<file path="config.mk">
export PLATFORM = asap7
export DESIGN_NAME = oam_dma_arbiter
export DESIGN_NICKNAME = d
export VERILOG_FILES = /design/src/rtl/oam_dma_arbiter.sv
export SDC_FILE = /design/constraint.sdc
export NUM_CORES = 1
export LEC_CHECK = 0
export BUFFER_PORTS_ARGS = -buffer_cell BUFx2_ASAP7_75t_R
export CORE_UTILIZATION = 50
export CORNER = BC
export CTS_CLUSTER_SIZE = 8
export DETAILED_ROUTE_END_ITERATION = 12
export PLACE_DENSITY = 0.82
export SLEW_MARGIN = 20
export SYNTH_ARGS = -nofsm -noshare
export SYNTH_HDL_FRONTEND = slang
export SYNTH_SLANG_ARGS = --single-unit
export TNS_END_PERCENT = 10
</file>
<file path="constraint.sdc">
# times in ps, capacitances in fF
create_clock -name core_clk -period 220 [get_ports core_clk]
set_input_delay 33 -clock core_clk [delete_from_list [all_inputs] [get_ports core_clk]]
set_output_delay 33 -clock core_clk [all_outputs]
set_load 1 [all_outputs]
</file>
<file path="src/rtl/oam_dma_arbiter.sv">
// oam_dma_arbiter
//   OAM DMA engine plus memory-bus arbiter between the CPU core and the memory decoder.
//   A CPU write to DMA_REG_ADDR latches a source page and copies DMA_LEN bytes from
//   {src_hi, 8'h00} into OAM, one READ + one WRITE cycle per byte. While a copy runs the
//   engine owns the bus and the CPU only reaches HRAM (FF80..FFFE).
//
// Ports
//   core_clk          in   core clock, rising edge
//   reset             in   synchronous active-high reset
//   cpu_address_bus   in   CPU address
//   cpu_data_bus_out  in   CPU write data
//   cpu_mem_we        in   CPU write strobe
//   cpu_data_bus_in   out  read data returned to the CPU
//   mem_address       out  address to the memory decoder
//   mem_data_out      out  write data to the memory decoder
//   mem_we            out  write strobe to the memory decoder
//   mem_data_in       in   read data from the memory decoder
//   oam_address       out  OAM byte index
//   oam_data          out  OAM write data
//   oam_we            out  OAM write strobe
//   dma_active        out  high while the engine owns the bus
module oam_dma_arbiter #(
    parameter int unsigned DMA_LEN      = 160,
    parameter int unsigned START_DELAY  = 1,
    parameter logic [15:0] DMA_REG_ADDR = 16'hFF46
) (
    input  logic        core_clk,
    input  logic        reset,
    input  logic [15:0] cpu_address_bus,
    input  logic [7:0]  cpu_data_bus_out,
    input  logic        cpu_mem_we,
    output logic [7:0]  cpu_data_bus_in,
    output logic [15:0] mem_address,
    output logic [7:0]  mem_data_out,
    output logic        mem_we,
    input  logic [7:0]  mem_data_in,
    output logic [7:0]  oam_address,
    output logic [7:0]  oam_data,
    output logic        oam_we,
    output logic        dma_active
);

    localparam logic [7:0] LAST_IDX  = 8'(DMA_LEN - 1);
    localparam logic [1:0] START_CNT = 2'(START_DELAY);

    typedef enum logic [1:0] {StIdle, StStart, StRead, StWrite} state_t;

    state_t     state;
    logic [7:0] dma_reg;
    logic [7:0] idx;
    logic [1:0] delay_cnt;
    logic [7:0] rd_buf;

    logic       is_reg;
    logic       is_hram;
    logic       trigger;
    logic [7:0] src_hi;

    assign is_reg  = (cpu_address_bus == DMA_REG_ADDR);
    assign is_hram = (cpu_address_bus >= 16'hFF80) && (cpu_address_bus <= 16'hFFFE);
    assign trigger = cpu_mem_we && is_reg;
    // Pages E0..FF mirror C0..DF (echo RAM), so fold them back down.
    assign src_hi  = (dma_reg < 8'hE0) ? dma_reg : dma_reg - 8'h20;

    always_ff @(posedge core_clk) begin
        if (reset) begin
            state     <= StIdle;
            dma_reg   <= 8'h00;
            idx       <= 8'h00;
            delay_cnt <= 2'd0;
            rd_buf    <= 8'h00;
        end else begin
            if (state == StRead) begin
                rd_buf <= mem_data_in;
            end
            // A trigger restarts from any state; a WRITE in flight still commits this cycle
            // because the OAM strobe is decoded from the current state.
            if (trigger) begin
                dma_reg   <= cpu_data_bus_out;
                idx       <= 8'h00;
                delay_cnt <= START_CNT;
                state     <= (START_DELAY == 0) ? StRead : StStart;
            end else begin
                unique case (state)
                    StIdle: state <= StIdle;
                    StStart: begin
                        delay_cnt <= delay_cnt - 2'd1;
                        if (delay_cnt <= 2'd1) begin
                            state <= StRead;
                        end
                    end
                    StRead: state <= StWrite;
                    StWrite: begin
                        if (idx == LAST_IDX) begin
                            state <= StIdle;
                        end else begin
                            idx   <= idx + 8'd1;
                            state <= StRead;
                        end
                    end
                    default: state <= StIdle;
                endcase
            end
        end
    end

    always_comb begin
        mem_address     = cpu_address_bus;
        mem_data_out    = cpu_data_bus_out;
        mem_we          = cpu_mem_we && !is_reg;
        cpu_data_bus_in = mem_data_in;
        oam_address     = 8'h00;
        oam_data        = 8'h00;
        oam_we          = 1'b0;

        // CPU is fenced to HRAM while the engine owns the bus.
        if (state != StIdle && !is_hram) begin
            mem_we          = 1'b0;
            cpu_data_bus_in = 8'hFF;
        end
        // The source read owns the shared address, so no write may ride along with it.
        if (state == StRead) begin
            mem_address = {src_hi, idx};
            mem_we      = 1'b0;
        end
        if (state == StWrite) begin
            oam_we      = 1'b1;
            oam_address = idx;
            oam_data    = rd_buf;
        end
        if (is_reg) begin
            cpu_data_bus_in = dma_reg;
        end
    end

    assign dma_active = (state != StIdle);

endmodule

</file>
==> impl_metrics.ini, run 1 <==
[die]
initial_utilization = 0.5258
die_area_sq_um = 86.64
fp.dieW_microns = 9.308
core_area_sq_um = 50.80
io_pins = 86
die_y_microns = 9.308
std_cell_rows = 26

[clock_network]
root_buffer = BUFx2
numCtsBuffers = 3
cts_sinks = 28
clock_latency_ps = 38
cts_tree = done
h-tree-depth = 1
clk_pin_slew_ps = 35
clockBufferDepth = 2

[cells_and_area]
multi_input_area_sq_um = 16.10
insertedDiodeCount = 0
nets = 344
regArea_sq_um = 8.179
fin_util = 0.6903
drive_gt1_frac = 0.4903
fillCellCount = 292
syn2layout_area_growth_pct = 31.28

[yosys]
synth.avg_cell_area_sq_um = 0.1203
ys_ff_latch = 28
synth.top_cell.area_share = 0.3057
synth_ff_type = DFFHQNx1
syn-num-nets = 257
yosysUniqueCellTypes = 23
synthArstFlopShare = 0
synthCells = 222
seq_area_frac_synth = 0.3057
synth_warnings = 1
synthTopCellsByArea = DFFHQNx1 31%, NOR2x1 9.2%, AOI221x1 6.1%
synth_area_sq_um = 26.71
synth_common_cells = 28 x DFFHQNx1, 28 x NOR2x1, 22 x INVx1, 18 x BUFx2
synth.largest_area_cell = DFFHQNx1

[route]
via_per_inst = 6.619
drc = 0
wl_per_cell_microns = 1.719
first_iter_violations = 50
routed-via-count = 2383
wirelength_microns = 619
wl_m3_microns = 283
topRoutingLayerUsed = M5
antenna_left = 0
wl_m4_microns = 57
first_pass_iters = 4
routedLengthm2_microns = 223

[setup_path]
path_max_fanout = 18
start_kind = flip-flop
crit_path_end_kind = primary output
crit_slowest_cell = DFFHQNx2
max_stage_delay_ps = 61
worst-path-buf-inv = 2
crit_required_ps = 187
path_cells = NAND2x2, BUFx10, NOR2x1, AO21x1, BUFx2
critPathArrivalTime_ps = 182
cp_top_family = flip-flops
critical_path_class = reg -> out

[pwr]
vdd_drop_max_v = 0.003570
p_leak_nw = 21.62
power_mw = 0.3375
cellPowerDensity_nw_per_um2 = 9624

[grt]
gr-usage-all-layers = 0.08510
grt_max_degree = 19
grt.overflow.total = 0
grt_pass1_vias = 2277
grt_pass1_wl_microns = 962

[place]
gp_congestion = 0.4914
dp_hpwl_microns = 493.6
io_buffer_count = 85
pre_cts_slack_ps = 13.34

[sta]
drv_slew = 0
slew_headroom = 0.7753
worst_slew_pin_slew_ps = 71.90
finalHoldViolations = 0
fin_setup_tns_ps = 0
rsz0062_at_grt = true
maxClockFrequency_mhz = 4653
setup_violations = 0
period_needed_ps = 214.9
setup_ws_ps = 5.106
skew_ps = 2.507
post-route-period-util = 0.9768

[status]
status = finished clean

[min_path]
hold_class = in -> reg

[flow_run]
maxCapViolations = 0
==> where the power goes <==
group	leakage (nW)	switching, mW	internal, mW	total (mW)
sequential	4.67	0.00000560	0.191	0.191
clock	0.217	0.0583	0.0297	0.0880
combinational	16.7	0.0259	0.0329	0.0588
total	21.6	0.0842	0.253	0.337
==> final cells by class <==
cell class                 count  share of cell area
inverter                      22             0.02827
timing repair buffer         102              0.2266
multi-input combinational    152              0.4590
clock buffer                   4            0.009563
tap                           52             0.04324
sequential                    28              0.2333
==> worst paths after layout <==
check / from / endpoint / slack [ps] / cells after the start
setup / recovery: state[0]$_SDFFE_PP0P_ / mem_address[12] / 5 / 5
hold / removal: cpu_data_bus_out[3] / dma_reg[3]$_SDFFE_PP0P_ / 11 / 3
setup reg to reg: state[0]$_SDFFE_PP0P_ / idx[7]$_SDFFE_PP0P_ / 20 / 5
hold reg to reg: idx[6]$_SDFFE_PP0P_ / idx[6]$_SDFFE_PP0P_ / 52 / 2
==> cells by family after synthesis <==
family / count (synthesis) / share of synthesized area
flops: 28 / 0.3057
buf+inv: 42 / 0.09607
compound gates: 63 / 0.2888
xor+xnor: 3 / 0.01801
simple gates: 86 / 0.2915
==> what timing repair did <==
action / CTS / global route
pin swaps: 0 / 1
hold buffers: 0 / 0
resized for setup: 4 / 3
setup buffers: 3 / 4
endpoints found under the setup margin: 19 / 19
cloned: 1 / 0
==> metrics by stage <==
step | cells | hold WS [ps] | instance area, sq um
2_1_floorplan | 222 | 40.35 | 26.71
6_report | 360 | 11.38 | 35.06
3_3_place_gp | 348 | 49.85 | 33.72
3_5_place_dp | 348 | 49.75 | 33.72
4_1_cts | 356 | 10.39 | 34.63
5_1_grt | 360 | 9.833 | 35.06
==> layout by cell type (no fill, tap or decap), types with 2 or more instances in the layout <==
master	instances
AND2x2	8
AND3x1	13
AND4x1	6
AO21x1	17
AOI21x1	3
AOI221x1	8
AOI22x1	8
BUFx2	87
BUFx3	14
BUFx6f	2
DFFHQNx1	27
INVx1	20
INVx2	2
NAND2x1	15
NAND2x2	2
NOR2x1	28
OA211x2	11
OA21x2	12
OAI21x1	3
OR2x2	5
OR3x1	3
OR4x1	3
OR5x1	2
XNOR2x2	3
==> worst register-to-register path, delay by kind of cell, from the launching register on <==
kind | cells | stage delay (ps)
xor+xnor | 1 | 22
buf+inv | 1 | 21
flops | 1 | 61
simple gates | 3 | 90
==> routing by layer <==
layer / vias to the layer above / GRT usage
M1: 935 / -
M2: 1213 / 0.1765
M3: 175 / 0.1672
M4: 60 / 0.01828
M5: 0 / 0.05384
M6: 0 / 0
M7: - / 0
No activity file was read; power rests on OpenSTA's default activity.
==> inputs of run 2 (changes only) <==
--- a/config.mk
+++ b/config.mk
@@ -5,12 +5,13 @@
 export SDC_FILE = /design/constraint.sdc
 export NUM_CORES = 1
 export LEC_CHECK = 0
+export ABC_AREA = 1
 export BUFFER_PORTS_ARGS = -buffer_cell BUFx2_ASAP7_75t_R
-export CORE_UTILIZATION = 50
+export CORE_UTILIZATION = 52
 export CORNER = BC
-export CTS_CLUSTER_SIZE = 8
+export CTS_CLUSTER_SIZE = 30
 export DETAILED_ROUTE_END_ITERATION = 12
-export PLACE_DENSITY = 0.82
+export PLACE_DENSITY = 0.89
 export SLEW_MARGIN = 20
 export SYNTH_ARGS = -nofsm -noshare
 export SYNTH_HDL_FRONTEND = slang
==> impl_metrics.ini, run 2 <==
[place]
dp_hpwl_microns = 533.9
pre_cts_slack_ps = 13.26
gp_congestion = 0.5292
io_buffer_count = 85
place_inst = 404
placed_cell_area_sq_um = 38.72

[setup_path]
crit_path_end = mem_address[13]
critical_path_class = reg -> out
r2r_slack_ps = 42
path_max_fanout = 6
critPathLaunch = state[0]$_SDFFE_PP0P_
start_kind = flip-flop
critPathArrivalTime_ps = 188
crit_path_end_kind = primary output
reg2regPathDepth = 6
crit_required_ps = 187
rr_endpoint = idx[4]$_SDFFE_PP0P_
rr_startpoint = idx[5]$_SDFFE_PP0P_

[sta]
maxClockFrequency_mhz = 4523
rsz0062_at_grt = true
drv_slew = 0
post-route-period-util = 1.005
setup_ws_ps = -1.100
finalHoldViolations = 0
worst_slew_pin_slew_ps = 83.88
setup_violations = 4
whs_ps = 5.735
period_needed_ps = 221.1
slew_headroom = 0.7379
skew_ps = 2.520

[yosys]
synth_area_sq_um = 31.67
syn-num-nets = 308
seq_area_frac_synth = 0.2578
synth_ff_type = DFFHQNx1
synthCells = 273
synthTopCellsByArea = DFFHQNx1 26%, NOR2x1 13%, AND2x2 7.5%
synth_warnings = 1
ys_ff_latch = 28
synth.top_cell.area_share = 0.2578
synth.largest_area_cell = DFFHQNx1
synth.avg_cell_area_sq_um = 0.1160
synth_common_cells = 46 x NOR2x1, 29 x INVx1, 28 x DFFHQNx1, 27 x AND2x2, 18 x OA21x2
yosysMostFrequentCell = NOR2x1
yosysUniqueCellTypes = 27
synthArstFlopShare = 0

[pwr]
vdd_drop_max_v = 0.002820
p_seq_frac = 0.547
netSwitchingFraction = 0.2682
power_mw = 0.3486
cellPowerDensity_nw_per_um2 = 8772
comb_power_share = 0.200
p_leak_nw = 25.81
pwr-share-clk = 0.253
p_switching_mw = 0.09351
internal-power_mw = 0.2551

[flow_run]
maxCapViolations = 0

[grt]
gr-usage-all-layers = 0.08223
grt.overflow.total = 0
grt_max_degree = 21
grt_pass1_vias = 2409
grt_pass1_wl_microns = 1034

[clock_network]
clk_pin_slew_ps = 35
root_buffer = BUFx2
clock_latency_ps = 38
clockBufferDepth = 2
h-tree-depth = 1
numCtsBuffers = 3
cts_sinks = 28
cts_tree = done

[die]
die_y_microns = 9.803
std_cell_rows = 28
core_area_sq_um = 58.79
fp.dieW_microns = 9.803
initial_utilization = 0.5387
io_pins = 86
die_area_sq_um = 96.10

[route]
wirelength_microns = 627
wl_m4_microns = 51
antenna_left = 0
first_iter_violations = 66
first_pass_iters = 3
via_per_inst = 5.915
drc = 0
routedLengthm2_microns = 224
wl_m3_microns = 299
wl_per_cell_microns = 1.522
routed-via-count = 2437

[cells_and_area]
drive_gt1_frac = 0.5140
insertedDiodeCount = 0
final_common_cell = BUFx2
final_cell_mix = 89 x BUFx2, 45 x NOR2x1, 27 x AND2x2, 27 x DFFHQNx1, 26 x INVx1
syn2layout_area_growth_pct = 25.51
finish.instance_area_sq_um = 39.75
finalNonFillerCells = 412
nets = 392

[min_path]
hold_class = in -> reg

[status]
violations = negative setup slack
status = complete, but fails checks
-- run 2: worst min-delay path by stage --
stage	start	endpoint	slack (ps)	cells after the start
global route	cpu_data_bus_out[1]	dma_reg[1]$_SDFFE_PP0P_	5	3
finish	cpu_data_bus_out[1]	dma_reg[1]$_SDFFE_PP0P_	6	3
floorplan	reset	delay_cnt[0]$_SDFFE_PP0P_	28	1
CTS	cpu_data_bus_out[1]	dma_reg[1]$_SDFFE_PP0P_	5	3
detailed placement	reset	delay_cnt[0]$_SDFFE_PP0P_	43	2
global placement	reset	state[0]$_SDFFE_PP0P_	43	2
-- run 2: repair_timing --
item / CTS / global route
endpoints found under the hold margin: 2 / 0
gates resized for setup: 5 / 5
setup endpoints to repair: 24 / 21
hold buffers: 1 / 0
gates cloned: 0 / 0
setup buffers: 2 / 1
-- run 2: stage by stage --
step                      setup TNS, ps    util
after detailed placement              0  0.6587
final                            -3.672  0.6761
after CTS                        -3.513  0.6719
after global placement                0  0.6587
after floorplan                       0       -
after global routing             -69.26  0.6761
-- run 2: kinds of logic (layout without fill, tap and decap cells) --
group | after synthesis | after routing | share of synthesized area
and+or+nand+nor | 122 | 122 | 0.4019
AOI/OAI and AO/OA | 61 | 61 | 0.2007
xor gates and xnor gates | 8 | 8 | 0.04098
DFF | 28 | 28 | 0.2578
buffers and inverters | 54 | 137 | 0.09853
-- run 2: cell type report --
class	count	area (sq um)
fill	330	19.04
clock buffer	4	0.3353
timing repair buffer	95	7.290
sequential	28	8.179
tap	56	1.633
multi-input combinational	191	20.44
inverter	38	1.866
-- run 2: metal layers --
metal / part of all wire / vias up / global-route usage
M7: 0 / - / 0
M6: 0 / 0 / 0
M5: 0.083 / 0 / 0.04629
M4: 0.081 / 62 / 0.02262
M3: 0.48 / 153 / 0.1645
M2: 0.36 / 1206 / 0.1676
M1: - / 1016 / -
-- run 2: power by group through the flow --
stage                     clock (mW)  combinational [mW]  sequential [mW]
after floorplan                    0              0.0354            0.198
after global placement             0              0.0695            0.198
after detailed placement           0              0.0698            0.198
after CTS                     0.0893              0.0705            0.191
after global routing          0.0933              0.0729            0.191
final                         0.0881              0.0698            0.191
-- run 2: worst max-delay path, cell delays in order (launching register included) --
cell and delay [ps]:
DFFHQNx1 48, INVx2 13, NOR2x2 15, BUFx4f 20
NAND2x1 12, AOI21x1 10, AO21x1 16, BUFx2 14
